Note: the PDK is modified. The flow below ran on IHP SG13G2 with a modified .lib file, in which the cells' delays, pin capacitances and power were randomly rescaled. The results are therefore not those of the original IHP SG13G2. The other PDK files (.lef, .gds, wire RC) are unchanged.

<file path="src/rtl/mips_pkg.sv">
// Shared definitions for the fetch-side branch predictor.
//   ctr_t       : 2-bit saturating predictor state (SNT/WNT/WT/ST)
//   CTR_RESET   : counter value after reset
//   CTR_ALLOC   : counter value given to a freshly allocated entry
//   btb_entry_t : one BTB line {valid, tag, target, ctr}
package mips_pkg;

  typedef enum logic [1:0] {
    SNT = 2'b00,
    WNT = 2'b01,
    WT  = 2'b10,
    ST  = 2'b11
  } ctr_t;

  localparam ctr_t CTR_RESET = WNT;
  localparam ctr_t CTR_ALLOC = WT;

  // The tag is held as PC >> (IDX_W+2) in a full 32-bit field so the entry
  // layout does not depend on the table size. The upper bits are simply zero.
  typedef struct packed {
    logic        valid;
    logic [31:0] tag;
    logic [31:0] target;
    ctr_t        ctr;
  } btb_entry_t;

endpackage

</file>
<file path="src/rtl/btb_sat_counter.sv">
// Combinational next-state function of a 2-bit saturating predictor.
//   ctr      : current counter state
//   taken    : resolved branch outcome
//   ctr_next : counter moved one step toward taken/not-taken, clamped at ST/SNT
module btb_sat_counter
  import mips_pkg::*;
(
  input  ctr_t ctr,
  input  logic taken,
  output ctr_t ctr_next
);

  always_comb begin
    ctr_next = ctr;
    unique case (ctr)
      SNT: ctr_next = taken ? WNT : SNT;
      WNT: ctr_next = taken ? WT  : SNT;
      WT:  ctr_next = taken ? ST  : WNT;
      ST:  ctr_next = taken ? ST  : WT;
      default: ctr_next = ctr;
    endcase
  end

endmodule

</file>
<file path="src/rtl/branch_target_buffer.sv">
// Direct-mapped branch target buffer with 2-bit predictors.
// Looks up the fetch PC combinationally and drives the IF next-PC mux; takes
// the branch resolution from ID, trains the table and recovers on mispredict.
//   CLK, RESET      : clock, asynchronous active-low reset
//   IF_PC           : current fetch PC
//   Branch/BTB_Addr : redirect fetch to BTB_Addr
//   IF_Flush        : squash the instruction entering IF/ID
//   ID_*            : resolution of a conditional branch in ID
//   Mispredict_Cnt  : saturating mispredict count
//
// Resolution contract: ID_Branch is a single-cycle qualifier. It is high only
// in the one cycle a non-stalled, non-flushed branch sits in ID; every other
// ID_* input is meaningful only while it is high. There is no back-pressure.
module branch_target_buffer
  import mips_pkg::*;
#(
  parameter int ENTRIES = 16,  // must equal 2**IDX_W
  parameter int IDX_W   = 4
) (
  input  logic        CLK,
  input  logic        RESET,
  input  logic [31:0] IF_PC,
  output logic        Branch,
  output logic [31:0] BTB_Addr,
  output logic        IF_Flush,
  input  logic        ID_Branch,
  input  logic [31:0] ID_PC_4,
  input  logic        ID_Taken,
  input  logic [31:0] ID_Target,
  input  logic        ID_Pred_Taken,
  input  logic [31:0] ID_Pred_Addr,
  output logic [31:0] Mispredict_Cnt
);

  btb_entry_t btb_q [ENTRIES];

  logic [IDX_W-1:0] idx;
  logic [IDX_W-1:0] upd_idx;
  logic [31:0]      if_tag;
  logic [31:0]      bpc;
  logic [31:0]      bpc_tag;
  logic             hit;
  logic             pred;
  logic             upd_hit;
  logic             mp;
  logic [31:0]      rec;
  ctr_t             upd_ctr_next;
  logic [31:0]      cnt_q;

  // Lookup side
  assign idx    = IF_PC[IDX_W+1:2];
  assign if_tag = IF_PC >> (IDX_W + 2);
  assign hit    = btb_q[idx].valid && (btb_q[idx].tag == if_tag);
  assign pred   = hit && btb_q[idx].ctr[1];

  // Resolution side: the branch's own PC is recovered from PC+4.
  assign bpc     = ID_PC_4 - 32'd4;
  assign upd_idx = bpc[IDX_W+1:2];
  assign bpc_tag = bpc >> (IDX_W + 2);
  assign upd_hit = btb_q[upd_idx].valid && (btb_q[upd_idx].tag == bpc_tag);

  // A correctly predicted taken branch with the wrong target is still a
  // mispredict: fetch went down the wrong path.
  assign mp  = ID_Branch &&
               ((ID_Pred_Taken != ID_Taken) ||
                (ID_Pred_Taken && ID_Taken && (ID_Pred_Addr != ID_Target)));
  assign rec = ID_Taken ? ID_Target : ID_PC_4;

  btb_sat_counter u_sat_counter (
    .ctr      (btb_q[upd_idx].ctr),
    .taken    (ID_Taken),
    .ctr_next (upd_ctr_next)
  );

  // Outputs are forced low while reset is held so the fetch mux sees a clean
  // sequential PC immediately, even if ID inputs are still active.
  always_comb begin
    Branch   = 1'b0;
    IF_Flush = 1'b0;
    BTB_Addr = btb_q[idx].target;
    if (!RESET) begin
      BTB_Addr = '0;
    end else if (mp) begin
      Branch   = 1'b1;
      IF_Flush = 1'b1;
      BTB_Addr = rec;
    end else if (pred) begin
      Branch   = 1'b1;
    end
  end

  always_ff @(posedge CLK or negedge RESET) begin
    if (!RESET) begin
      for (int i = 0; i < ENTRIES; i++) begin
        btb_q[i] <= '{valid: 1'b0, tag: '0, target: '0, ctr: CTR_RESET};
      end
    end else if (ID_Branch) begin
      if (upd_hit) begin
        btb_q[upd_idx].ctr <= upd_ctr_next;
        if (ID_Taken) begin
          btb_q[upd_idx].target <= ID_Target;
        end
      end else if (ID_Taken) begin
        // Allocation replaces whatever aliasing branch held this slot.
        btb_q[upd_idx] <= '{valid: 1'b1, tag: bpc_tag, target: ID_Target,
                            ctr: CTR_ALLOC};
      end
    end
  end

  always_ff @(posedge CLK or negedge RESET) begin
    if (!RESET) begin
      cnt_q <= '0;
    end else if (mp && (cnt_q != 32'hFFFF_FFFF)) begin
      cnt_q <= cnt_q + 32'd1;
    end
  end

  assign Mispredict_Cnt = cnt_q;

endmodule

</file>
<file path="config.mk">
export PLATFORM = ihp-sg13g2
export DESIGN_NAME = branch_target_buffer
export DESIGN_NICKNAME = d
export VERILOG_FILES = /design/src/rtl/mips_pkg.sv /design/src/rtl/btb_sat_counter.sv /design/src/rtl/branch_target_buffer.sv
export SDC_FILE = /design/constraint.sdc
export NUM_CORES = 2
export LEC_CHECK = 0
export BUFFER_PORTS_ARGS = -buffer_cell sg13g2_buf_2
export CAP_MARGIN = 20
export CELL_PAD_IN_SITES_DETAIL_PLACEMENT = 0
export CELL_PAD_IN_SITES_GLOBAL_PLACEMENT = 1
export CORE_MARGIN = 25
export CORE_UTILIZATION = 50
export DETAILED_ROUTE_END_ITERATION = 7
export LIB_FILES = /design/modified/sg13g2_stdcell_typ_1p20V_25C.lib
export PLACE_DENSITY = 0.79
export SYNTH_ARGS = -nofsm -noshare
export SYNTH_HDL_FRONTEND = slang
export SYNTH_SLANG_ARGS = --single-unit
</file>
<file path="constraint.sdc">
create_clock -name CLK -period 4.4 [get_ports CLK]
set_clock_uncertainty 0.2 [all_clocks]
set_input_delay 0.88 -clock CLK [delete_from_list [all_inputs] [get_ports CLK]]
set_output_delay 0.88 -clock CLK [all_outputs]
set_load 0.02 [all_outputs]
</file>
<file path="ihp-sg13g2_excerpts/config.mk">
# Some lines of ihp-sg13g2/config.mk
# A value set with ?= is a default, which the design's own settings replace.
export DONT_USE_CELLS += \
sg13g2_lgcp_1 \
sg13g2_sighold \
sg13g2_slgcp_1 \
sg13g2_dfrbp_2
export IO_PLACER_V ?= Metal2
export IO_PLACER_H ?= Metal3
export MIN_ROUTING_LAYER    ?= Metal2
export MAX_ROUTING_LAYER    ?= Metal5
</file>
<file path="ihp-sg13g2_excerpts/tech.lef">
# Some lines of ihp-sg13g2/lef/sg13g2_tech.lef
LAYER Metal1
  TYPE ROUTING ;
  DIRECTION HORIZONTAL ;
  PITCH 0.42 ;
  WIDTH 0.16 ;
END Metal1
LAYER Metal2
  TYPE ROUTING ;
  DIRECTION VERTICAL ;
  PITCH 0.48 ;
  WIDTH 0.20 ;
END Metal2
LAYER Metal3
  TYPE ROUTING ;
  DIRECTION HORIZONTAL ;
  PITCH 0.42 ;
  WIDTH 0.20 ;
END Metal3
LAYER Metal4
  TYPE ROUTING ;
  DIRECTION VERTICAL ;
  PITCH 0.48 ;
  WIDTH 0.20 ;
END Metal4
LAYER Metal5
  TYPE ROUTING ;
  DIRECTION HORIZONTAL ;
  PITCH 0.42 ;
  WIDTH 0.20 ;
END Metal5
# Some lines of ihp-sg13g2/lef/sg13g2_stdcell.lef
SITE CoreSite
  CLASS CORE ;
  SIZE 0.48 BY 3.78 ;
END CoreSite
</file>
<file path="ihp-sg13g2_excerpts/setRC.tcl">
# Some lines of ihp-sg13g2/setRC.tcl
# kohm/um and pF/um, for estimates until the routed wires are extracted.
set_layer_rc -layer Metal2 -resistance 2.53519E-03 -capacitance 1.69121E-04
set_layer_rc -layer Metal3 -resistance 1.54329E-03 -capacitance 1.82832E-04
set_layer_rc -layer Metal4 -resistance 6.31424E-04 -capacitance 1.66454E-04
set_layer_rc -layer Metal5 -resistance 6.84051E-04 -capacitance 8.57431E-05
set_wire_rc -signal -resistance 2.07259E-03 -capacitance 1.73072E-04
set_wire_rc -clock -resistance 2.48603E-03 -capacitance 1.44812E-04
</file>
<file path="ihp-sg13g2_excerpts/modified/cells.lib">
/* modified .lib: these are not the original PDK's values */
/* An excerpt, not the whole library; the values are the modified ones that the flow read. Cells:
   for some kinds of gate, the type with the most total area after synthesis. It also covers part of
   the worst setup path after synthesis. Some of that path's arcs have their delay table, with only
   the index points near the path's slews and loads. Where several tables fit an arc's edges, the
   slowest sets its delay; tables that set no delay on this path are left out. The other tables are
   samples, cut to their first index points. Other cells, attributes and tables are omitted. */
/* /design/modified/sg13g2_stdcell_typ_1p20V_25C.lib (modified) */
library (sg13g2_stdcell_typ_1p20V_25C) {
  delay_model : table_lookup;
  capacitive_load_unit (1,pf);
  leakage_power_unit : "1pW";
  time_unit : "1ns";
  voltage_unit : "1V";
  nom_voltage : 1.2;
  power_lut_template (POWER_7x7ds1) {
    variable_1 : input_transition_time;
    variable_2 : total_output_net_capacitance;
  }
  lu_table_template (TIMING_DELAY_7x7ds1) {
    variable_1 : input_net_transition;
    variable_2 : total_output_net_capacitance;
  }
  power_lut_template (passive_POWER_7x1ds1) {
    variable_1 : input_transition_time;
  }
  cell (sg13g2_a22oi_1) {
    area : 10.8486;
    cell_leakage_power : 265.232;
    pin (Y) {
      direction : "output";
      function : "!((A1*A2)+(B1*B2))";
      timing () {
        related_pin : "A1";
        timing_sense : negative_unate;
        timing_type : combinational;
        cell_rise (TIMING_DELAY_7x7ds1) {
          index_1 ("0.0186, 0.0966, 0.174");
          index_2 ("0.001, 0.0234");
          values ( \
            "0.0719201, 0.246782", \
            "0.109097, 0.291078", \
            "0.131205, 0.32795" \
          );
        }
      }
    }
    pin (A1) {
      direction : "input";
      capacitance : 0.00375537;
    }
    pin (A2) {
      direction : "input";
      capacitance : 0.00374578;
    }
    pin (B1) {
      direction : "input";
      capacitance : 0.00367582;
    }
    pin (B2) {
      direction : "input";
      capacitance : 0.00364862;
    }
  }
  cell (sg13g2_and2_1) {
    area : 9.072;
    cell_leakage_power : 287.605;
    pin (X) {
      direction : "output";
      function : "(A*B)";
      timing () {
        related_pin : "A";
        timing_sense : positive_unate;
        timing_type : combinational;
        cell_rise (TIMING_DELAY_7x7ds1) {
          index_1 ("0.0186, 0.0966, 0.174");
          index_2 ("0.001, 0.0234, 0.039");
          values ( \
            "0.0722643, 0.147239, 0.194876", \
            "0.107351, 0.183387, 0.23094", \
            "0.130376, 0.207313, 0.255112" \
          );
        }
      }
    }
    pin (A) {
      direction : "input";
      capacitance : 0.00223745;
    }
    pin (B) {
      direction : "input";
      capacitance : 0.00223179;
    }
  }
  cell (sg13g2_buf_1) {
    area : 7.2576;
    cell_leakage_power : 144.515;
    pin (X) {
      direction : "output";
      function : "A";
      timing () {
        related_pin : "A";
        timing_sense : positive_unate;
        timing_type : combinational;
        cell_rise (TIMING_DELAY_7x7ds1) {
          index_1 ("0.0186, 0.0966, 0.174, 0.3294");
          index_2 ("0.039, 0.0648, 0.108");
          values ( \
            "0.138235, 0.200813, 0.305343", \
            "0.167801, 0.23028, 0.334971", \
            "0.186478, 0.249063, 0.353613", \
            "0.214182, 0.276483, 0.380911" \
          );
        }
      }
      internal_power () {
        related_pin : "A";
        rise_power (POWER_7x7ds1) {
          index_1 ("0.0186, 0.0966");
          index_2 ("0.001, 0.0234, 0.039");
          values ( \
            "0.00760018, 0.00814548, 0.00813147", \
            "0.00723926, 0.00768622, 0.00778836" \
          );
        }
      }
    }
    pin (A) {
      direction : "input";
      capacitance : 0.00285187;
    }
  }
  cell (sg13g2_dfrbpq_1) {
    area : 48.9888;
    cell_leakage_power : 781.089;
    pin (Q) {
      direction : "output";
      function : "IQ";
      timing () {
        related_pin : "CLK";
        timing_sense : non_unate;
        timing_type : rising_edge;
        cell_rise (TIMING_DELAY_7x7ds1) {
          index_1 ("0.0186, 0.0966, 0.174");
          index_2 ("0.001, 0.0234, 0.039");
          values ( \
            "0.178196, 0.252574, 0.301954", \
            "0.221027, 0.29606, 0.345573", \
            "0.250289, 0.325185, 0.374685" \
          );
        }
      }
    }
    pin (CLK) {
      direction : "input";
      capacitance : 0.00240962;
      internal_power () {
        rise_power (passive_POWER_7x1ds1) {
          index_1 ("0.0186, 0.0966");
          values ( \
            "0.0167911, 0.016204" \
          );
        }
      }
    }
    pin (D) {
      direction : "input";
      capacitance : 0.00123507;
    }
    pin (RESET_B) {
      direction : "input";
      capacitance : 0.00442539;
    }
    ff (IQ,IQN) {
      clear : "RESET_B'";
      clocked_on : "CLK";
      next_state : "D";
    }
  }
  cell (sg13g2_inv_1) {
    area : 5.4432;
    cell_leakage_power : 103.325;
    pin (Y) {
      direction : "output";
      function : "!(A)";
      timing () {
        related_pin : "A";
        timing_sense : negative_unate;
        timing_type : combinational;
        cell_rise (TIMING_DELAY_7x7ds1) {
          index_1 ("0.0186, 0.0966, 0.174");
          index_2 ("0.001, 0.0234");
          values ( \
            "0.0193308, 0.0798031", \
            "0.0374434, 0.119736", \
            "0.0464917, 0.151368" \
          );
        }
      }
    }
    pin (A) {
      direction : "input";
      capacitance : 0.00349829;
    }
  }
  cell (sg13g2_mux2_1) {
    area : 18.144;
    cell_leakage_power : 275.9;
    pin (X) {
      direction : "output";
      function : "(!S*A0)+(S*A1)";
      internal_power () {
        related_pin : "S";
        rise_power (POWER_7x7ds1) {
          index_1 ("0.0186, 0.0966");
          index_2 ("0.001, 0.0234");
          values ( \
            "0.0131613, 0.0137132", \
            "0.0130289, 0.0135528" \
          );
        }
      }
    }
    pin (A0) {
      direction : "input";
      capacitance : 0.00275274;
    }
    pin (A1) {
      direction : "input";
      capacitance : 0.00285576;
    }
    pin (S) {
      direction : "input";
      capacitance : 0.00499981;
    }
  }
  cell (sg13g2_mux4_1) {
    area : 38.1024;
    pin (X) {
      direction : "output";
      function : "(A0*(!S0*!S1))+(A1*(S0*!S1))+(A2*(!S0*S1))+(A3*(S0*S1))";
      timing () {
        related_pin : "A3";
        timing_sense : positive_unate;
        timing_type : combinational;
        cell_fall (TIMING_DELAY_7x7ds1) {
          index_1 ("0.0186, 0.0966");
          index_2 ("0.001, 0.0234");
          values ( \
            "0.161347, 0.237436", \
            "0.190094, 0.26605" \
          );
        }
      }
      timing () {
        related_pin : "S0";
        timing_sense : negative_unate;
        timing_type : combinational;
        when : "(A2 * !A3 * S1)";
        cell_fall (TIMING_DELAY_7x7ds1) {
          index_1 ("0.0966, 0.174, 0.3294");
          index_2 ("0.001, 0.0234");
          values ( \
            "0.220362, 0.296317", \
            "0.244104, 0.319976", \
            "0.279037, 0.35473" \
          );
        }
      }
    }
    pin (A0) {
      direction : "input";
      capacitance : 0.00275458;
    }
    pin (A1) {
      direction : "input";
      capacitance : 0.00273214;
    }
    pin (A2) {
      direction : "input";
      capacitance : 0.00275324;
    }
    pin (A3) {
      direction : "input";
      capacitance : 0.00281438;
    }
    pin (S0) {
      direction : "input";
      capacitance : 0.00816629;
    }
    pin (S1) {
      direction : "input";
      capacitance : 0.00496787;
    }
  }
  cell (sg13g2_nand2b_1) {
    area : 9.072;
    cell_leakage_power : 264.953;
    pin (Y) {
      direction : "output";
      function : "!(!A_N*B)";
    }
    pin (A_N) {
      direction : "input";
      capacitance : 0.00251124;
    }
    pin (B) {
      direction : "input";
      capacitance : 0.00338841;
    }
  }
  cell (sg13g2_nand4_1) {
    area : 10.8864;
    pin (Y) {
      direction : "output";
      function : "!(A*B*C*D)";
      timing () {
        related_pin : "A";
        timing_sense : negative_unate;
        timing_type : combinational;
        cell_fall (TIMING_DELAY_7x7ds1) {
          index_1 ("0.0966, 0.174, 0.3294");
          index_2 ("0.001, 0.0234, 0.039");
          values ( \
            "0.097442, 0.315316, 0.459184", \
            "0.118993, 0.354212, 0.498985", \
            "0.149836, 0.424504, 0.57648" \
          );
        }
      }
    }
    pin (A) {
      direction : "input";
      capacitance : 0.00321555;
    }
    pin (B) {
      direction : "input";
      capacitance : 0.00337158;
    }
    pin (C) {
      direction : "input";
      capacitance : 0.00339256;
    }
    pin (D) {
      direction : "input";
      capacitance : 0.00335926;
    }
  }
  cell (sg13g2_nor4_1) {
    area : 10.8864;
    cell_leakage_power : 98.7642;
    pin (Y) {
      direction : "output";
      function : "!(A+B+C+D)";
      timing () {
        related_pin : "D";
        timing_sense : negative_unate;
        timing_type : combinational;
        cell_rise (TIMING_DELAY_7x7ds1) {
          index_1 ("0.0186, 0.0966, 0.174");
          index_2 ("0.001, 0.0234");
          values ( \
            "0.0776978, 0.371346", \
            "0.104357, 0.399114", \
            "0.125063, 0.428656" \
          );
        }
      }
    }
    pin (A) {
      direction : "input";
      capacitance : 0.00253874;
    }
    pin (B) {
      direction : "input";
      capacitance : 0.00255255;
    }
    pin (C) {
      direction : "input";
      capacitance : 0.00252648;
    }
    pin (D) {
      direction : "input";
      capacitance : 0.0024077;
    }
  }
  cell (sg13g2_o21ai_1) {
    area : 9.072;
    cell_leakage_power : 153.234;
    pin (Y) {
      direction : "output";
      function : "!((A1+A2)*B1)";
      timing () {
        related_pin : "A1";
        timing_sense : negative_unate;
        timing_type : combinational;
        cell_rise (TIMING_DELAY_7x7ds1) {
          index_1 ("0.0186, 0.0966");
          index_2 ("0.001, 0.0234");
          values ( \
            "0.0568153, 0.190083", \
            "0.0810461, 0.217627" \
          );
        }
      }
    }
    pin (A1) {
      direction : "input";
      capacitance : 0.00279839;
    }
    pin (A2) {
      direction : "input";
      capacitance : 0.0027727;
    }
    pin (B1) {
      direction : "input";
      capacitance : 0.00266399;
    }
  }
  cell (sg13g2_or2_1) {
    area : 9.072;
    cell_leakage_power : 156.257;
    pin (X) {
      direction : "output";
      function : "(A+B)";
      timing () {
        related_pin : "A";
        timing_sense : positive_unate;
        timing_type : combinational;
        cell_rise (TIMING_DELAY_7x7ds1) {
          index_1 ("0.0186, 0.0966, 0.174");
          index_2 ("0.001, 0.0234, 0.039");
          values ( \
            "0.05073, 0.110107, 0.149197", \
            "0.0841774, 0.144025, 0.183163", \
            "0.105747, 0.166378, 0.205478" \
          );
        }
      }
    }
    pin (A) {
      direction : "input";
      capacitance : 0.00224656;
    }
    pin (B) {
      direction : "input";
      capacitance : 0.00209038;
    }
  }
  cell (sg13g2_xnor2_1) {
    area : 14.5152;
    cell_leakage_power : 383.691;
    pin (Y) {
      direction : "output";
      function : "!(A^B)";
    }
    pin (A) {
      direction : "input";
      capacitance : 0.00556557;
    }
    pin (B) {
      direction : "input";
      capacitance : 0.00503743;
    }
  }
  cell (sg13g2_xor2_1) {
    area : 14.5152;
    pin (X) {
      direction : "output";
      function : "(A^B)";
      timing () {
        related_pin : "B";
        timing_sense : positive_unate;
        timing_type : combinational;
        when : "!A";
        cell_fall (TIMING_DELAY_7x7ds1) {
          index_1 ("0.0186, 0.0966, 0.174");
          index_2 ("0.001, 0.0234");
          values ( \
            "0.0898706, 0.157482", \
            "0.124518, 0.193733", \
            "0.148111, 0.219067" \
          );
        }
      }
    }
    pin (A) {
      direction : "input";
      capacitance : 0.00568782;
    }
    pin (B) {
      direction : "input";
      capacitance : 0.00508425;
    }
  }
}
</file>
# results with the modified .lib
=== Word level (Yosys, flattened, before mapping) ===
Cells that the tools add are included.

* Add/subtract/negate cells: 2
* Multipliers: 0
* Divide/modulo/power cells: 0
* $lt $le $gt $ge: 3
* Equality and inequality tests: 8
* Shift-type cells: 0
* Muxes and demuxes: 31
* Bitwise operators: 2
* Reductions and logical operators: 12

{| class="wikitable"
|+ Operators by type and width
! kind !! count
|-
| bitwise mux 1072 bit || 3
|-
| two-way mux 1072 bit || 3
|-
| demux 67 bit (select 4 bit) || 3
|-
| binary-select mux 67 bit (select 4 bit) || 2
|-
| two-way mux 67 bit || 5
|-
| two-way mux 32 bit || 3
|-
| == test 32 x 26 -> 1 bit || 2
|-
| two-way mux 34 bit || 1
|-
| adder 32 x 1 -> 32 bit (second input constant) || 1
|-
| != test 32 bit || 1
|-
| != test 32 bit (second input constant) || 1
|-
| subtractor 32 x 3 -> 32 bit (second input constant) || 1
|-
| >= comparator 5 bit (second input constant) || 2
|-
| inverter 4 -> 5 bit || 2
|-
| logical AND 1 bit || 8
|-
| case mux 2 bit (4 select lines) || 1
|-
| two-way mux 1 bit || 7
|-
| two-way mux 2 bit || 3
|-
| less-than comparator 5 x 1 -> 1 bit (second input constant) || 1
|-
| == test 2 bit (second input constant) || 2
|-
| == test 2 x 1 -> 1 bit (second input constant) || 1
|-
| logical NOT 2 bit || 1
|-
| AND reduction 2 bit || 1
|-
| nonzero test 2 bit || 1
|-
| other kinds (2) || 2
|}

* Register bits: 1104
* Bits in latches: 0
* Memory bits (writable): 0
* Memory bits (read-only): 0
* Output and inout port bits: 66
* Word-level logic and storage cells: 123
* Memories kept: 0

=== Logic depth before layout (Yosys ltp) ===
* Depth after elaboration: 11
* Mapped depth: 20
* Mapped depth without buffers: 10

=== Modules after synthesis ===
Synthesis repeated with hierarchy kept, for this count alone.

* Cells, all modules: 3723
* Area total of the unflattened synthesis: 95070.9 um2

{| class="wikitable"
|+ By module, submodules not included
! module !! times used !! cells each !! area an instance (um2) !! sequential area each (um2)
|-
| branch_target_buffer || 1 || 3717 || 95016.5 || 49380.7
|-
| btb_sat_counter || 1 || 6 || 54.4 || 0.0
|}

=== Worst setup path before layout ===
No wires, ideal clock.

* Path type: input -> output
* Start point: input IF_PC[2]
* End point: output Branch
* Data arrival time: 2.706 ns
* Data required time: 3.320 ns
* Path slack: 0.614 ns
* Stages on the path: 9
* Path buffers: 3
* Cell sequence: buf_1 > buf_1 > buf_1 > mux4_1 > mux4_1 > xor2_1 > nor4_1 > nand4_1 > nand2b_1

* Cells in the longest elaborated chain, start to end: 10

{| class="wikitable"
|+ Ends and longest elaborated chain
! item !! line !! RTL
|-
| start, declared || branch_target_buffer.sv:22 || <nowiki>input logic [31:0] IF_PC,</nowiki>
|-
| inverter 4 -> 5 bit (implied by the code) * || branch_target_buffer.sv:53, branch_target_buffer.sv:54 ||
|-
| binary-select mux 67 bit (select 4 bit) * || branch_target_buffer.sv:53, branch_target_buffer.sv:54 ||
|-
| two-way mux 67 bit * (2 in a row) || -- ||
|-
| == test 32 x 26 -> 1 bit || branch_target_buffer.sv:53 || <nowiki>assign hit = btb_q[idx].valid && (btb_q[idx].tag == if_tag);</nowiki>
|-
| logical AND 1 bit || branch_target_buffer.sv:53 ||
|-
| logical AND 1 bit * || branch_target_buffer.sv:54 || <nowiki>assign pred = hit && btb_q[idx].ctr[1];</nowiki>
|-
| two-way mux 1 bit * || branch_target_buffer.sv:87 || <nowiki>end else if (pred) begin</nowiki>
|-
| two-way mux 1 bit * || branch_target_buffer.sv:83 || <nowiki>end else if (mp) begin</nowiki>
|-
| two-way mux 1 bit * || branch_target_buffer.sv:81 || <nowiki>if (!RESET) begin</nowiki>
|-
| end, declared || branch_target_buffer.sv:23 || <nowiki>output logic Branch,</nowiki>
|}

Mark *: on every way between the ends. The rest lies on a longest branch, timed or not. The select of a mux whose other input is x is not followed.

=== Worst setup path after layout ===
* Start point: input IF_PC[4]
* End point: output Branch

Same word-level chain as after synthesis.

=== Use of the excerpt's cells after synthesis ===
{| class="wikitable"
|+ Cells by type
! cell !! count !! total area (um2)
|-
| dfrbpq_1 || 1008 || 49380.7
|-
| mux2_1 || 930 || 16873.9
|-
| mux4_1 || 381 || 14517.0
|-
| buf_1 || 267 || 1937.8
|-
| nand2b_1 || 125 || 1134.0
|-
| o21ai_1 || 110 || 997.9
|-
| xnor2_1 || 65 || 943.5
|-
| xor2_1 || 65 || 943.5
|-
| a22oi_1 || 52 || 564.1
|-
| nand4_1 || 28 || 304.8
|-
| inv_1 || 52 || 283.0
|-
| and2_1 || 27 || 244.9
|-
| nor4_1 || 20 || 217.7
|-
| or2_1 || 7 || 63.5
|-
| other types (24) || 529 || 6677.0
|-
| total || 3666 || 95083.5
|}

=== Slew, load and delay along the worst setup path after synthesis ===
No wires, ideal clock.

* Path type: input -> output
* Input arrival: 0.8800 ns

{| class="wikitable"
|+ Arc by arc
! cell !! arc !! transitions !! input transition (ns) !! fanout !! load (pF) !! cell delay (ns) !! output arrival (ns)
|-
| buf_1 || A->X || rise->rise || 0.0000 || 9 || 0.0675 || 0.2004 || 1.0804
|-
| buf_1 || A->X || rise->rise || 0.2452 || 10 || 0.0905 || 0.3237 || 1.4041
|-
| buf_1 || A->X || rise->rise || 0.3261 || 10 || 0.0905 || 0.3380 || 1.7421
|-
| mux4_1 || S0->X || rise->fall || 0.3263 || 1 || 0.0028 || 0.2843 || 2.0264
|-
| mux4_1 || A3->X || fall->fall || 0.0411 || 1 || 0.0050 || 0.1832 || 2.2096
|-
| xor2_1 || B->X || fall->fall || 0.0427 || 1 || 0.0023 || 0.1046 || 2.3142
|-
| nor4_1 || D->Y || fall->rise || 0.0439 || 1 || 0.0032 || 0.1159 || 2.4301
|-
| nand4_1 || A->Y || rise->fall || 0.1302 || 1 || 0.0033 || 0.1295 || 2.5596
|-
| nand2b_1 || B->Y || fall->rise || 0.1061 || 1 || 0.0200 || 0.1466 || 2.7062
|}

* Data arrival time: 2.7062 ns
* Data required time: 3.3200 ns
* Path slack: 0.6138 ns

# results with the modified .lib
==> flow_summary.toml <==
[place]
place_ws_ns = 0.1276
place.gp.congestion = 0.5450
placed_area_um2 = 98450
portBuffers = 196
post-dp-hpwl_mm = 161.2

[route]
wl_metal4_mm = 5.232
drtIter0Drc = 1977
wl_per_cell_um = 48.99
routed_wl_mm = 213.4
ant_nets = 0
drc = 0
drt-metal2-wl_mm = 110.6
vias_per_cell = 7.620
vias = 33190
drtPass1Iterations = 5
dr_wl_metal3_mm = 97.53

[floorplanning]
die_y_um = 486.1
core_um2 = 187600
die_w_um = 486.1
n_tap_cell = 0
fp-row-count = 114
io_pins = 199
start_util_pct = 50.68
die_area_um2 = 236300

[cells_and_area]
final_cell_area_um2 = 106500
fillers = 8897
n_antenna_cell = 0
area_growth_pct = 11.99
layout_common_cells = "dfrbpq_1, mux2_1, buf_1, mux4_1, buf_2"
drive_gt1_share_pct = 12.58
layout_commonest_cell = "dfrbpq_1"
nNetsFinal = 4489

[synth]
ys_seq_area_share_pct = 51.93
synth_area_um2 = 95090
syn_area_per_cell_um2 = 25.94
postSynthCellCount = 3666
synth_cell_types = 38
synth_warnings = 1
synth_flop_cell = "dfrbpq_1"
synth-seq-cells = 1008
synthesis.nets = 3799

[sta]
timing.final.hold_violations = 0
rsz0062_at_grt = "no"
max_freq_mhz = 247.2
tightest_slew_ns = 0.6339
finalSetupViolCount = 0
drv_fanout = 1
drv_slew = 0
tns_ns = 0
whs_ns = 0.1092
setup_slack_ns = 0.3542
maxSlewHeadroom_pct = 74.72
period_needed_ns = 4.046
period_share_pct = 91.95

[power_and_ir_drop]
p_comb_share_pct = 10.5
pwr_density_cell_nw_per_um2 = 358.1
vdd_ir_drop_max_mv = 7.452
power_uw = 38130
power.share.switching_pct = 13.39
power.switching_uw = 5106
internal-power_uw = 33020
clkPwrFrac_pct = 28.4
pwr-share-seq_pct = 61.1
p_leak_uw = 6.272

[setup_path]
crit_chain = "buf_2, buf_1, buf_1, nand3_1, o21ai_1, mux4_1, mux2_1, nand3_1, nor3_1, nand4_1, nand2b_1, buf_2"
worstSetupEndpointType = "output pin"
slowest_stage = "nor3_1"
reg2reg_depth = 13
worstPathRequired_ns = 3.32
crit_fanout = 7
cpPeakStageDelay_ns = 0.34
startpoint_type = "input pin"
cp.arrival_ns = 2.97
timing_worst_setup_path_type = "in -> out"

[global_route]
grt_first_pass_wirelength_mm = 305.0
grt_pass1_vias = 35300
metal3_usage_pct = 18.85
grt_use_metal2_pct = 27.40
grt.total_usage_pct = 11.42
grt_start_max_net_pins = 17
overflow = 0
grt_antenna_before_repair = 0
busiest_layer = "Metal2"
grt_use_metal4_pct = 0.1982

[clocking]
cts_buffers = 175
clock_sinks = 1008
clockBufferDepth = 4
cts_setup_buffers = 0
tritoncts = "built"
ctsResizeCount = 0
cts_hold_buffers = 0
clock_latency_ns = 0.38
cts-root-buf = "buf_16"
path_clk_slew_ns = 0.02
cts_max_level = 5

[job]
maxCapViolCount = 0

[worst_hold_path]
hp-class = "reg -> reg"
min_path_cells = 2

[run_status]
violations = "fanout limit"
status = "finished, violations left"
cell families (layout without fill, tap and decap cells):
kind of cell              Yosys count  count (layout)  synth area share, %
xor gates and xnor gates          130             130                1.985
and+or+nand+nor                   503             503                4.851
muxes                            1311            1311                33.01
AOI/OAI and AO/OA                 237             237                2.511
DFF                              1008            1008                51.93
buffers and inverters             477            1167                5.706
cells in the mapped netlist (26+ instances only):
library cell     n  area (um^2)
nand4_1         28        304.8
mux4_1         381        14520
mux2_1         930        16870
xnor2_1         65        943.5
nand3_1         59        535.2
a22oi_1         52        564.1
o21ai_1        110        997.9
buf_2           65        589.7
inv_1           52        283.0
a221oi_1        26        377.4
nand2_1        133        965.3
buf_16          34         1542
nand2b_1       125         1134
buf_4           32        464.5
xor2_1          65        943.5
dfrbpq_1      1008        49380
buf_1          267         1938
a21oi_1         48        435.5
and2_1          27        244.9
stage by stage:
step / utilization [%] / cells
3_3_place_gp: 52.48 / 4179
3_5_place_dp: 52.48 / 4179
4_1_cts: 56.76 / 4356
5_1_grt: 56.76 / 4356
2_1_floorplan: - / 3666
6_report: 56.76 / 4356
registers in the layout (all words and copies together), names as in the netlist:
signal          count
btb_q             976
Mispredict_Cnt     32
routing by layer:
layer | share of wire, % | vias up
Metal5 | 0.023 | -
Metal3 | 46 | 662
Metal2 | 52 | 16400
Metal1 | - | 16140
Metal4 | 2.5 | 2
final cells by class:
class                           count  area, um^2  share of cell area (%)
Clock buffer                      177        8029                   7.540
Timing Repair Buffer              936        8491                   7.974
Sequential cell                  1008       49380                   46.37
Inverter                           54       301.2                  0.2829
Multi-Input combinational cell   2181       40280                   37.83
final timing paths:
check | start | end | slack (ns)
worst max-delay path | IF_PC[4] | Branch | 0.35
worst min-delay path | btb_q[612]$_DFFE_PN0P_ | btb_q[612]$_DFFE_PN0P_ | 0.11
worst max register to register | btb_q[1042]$_DFFE_PN0P_ | btb_q[789]$_DFFE_PN0P_ | 1.41
worst min register to register | btb_q[612]$_DFFE_PN0P_ | btb_q[612]$_DFFE_PN0P_ | 0.11
max in group asynchronous | RESET | btb_q[1033]$_DFFE_PN0P_ | 1.70
min in group asynchronous | RESET | btb_q[606]$_DFFE_PN0P_ | 0.69
critical path: cells and delay by family:
family | cells | cell delay, ns
compound gates | 1 | 0.06
simple gates | 5 | 0.98
mux | 2 | 0.33
buf+inv | 4 | 0.71
power groups by stage:
| stage | clock network, uW | registers, uW | logic [uW] |
|---|---|---|---|
| final | 10800 | 23300 | 4020 |
| after global routing | 11200 | 23400 | 4240 |
| after CTS | 10800 | 23300 | 4010 |
| after detailed placement | 0 | 23400 | 3980 |
| after global placement | 0 | 23300 | 3930 |
| after floorplan | 0 | 23100 | 3160 |
No activity file was read; power rests on OpenSTA's default activity.
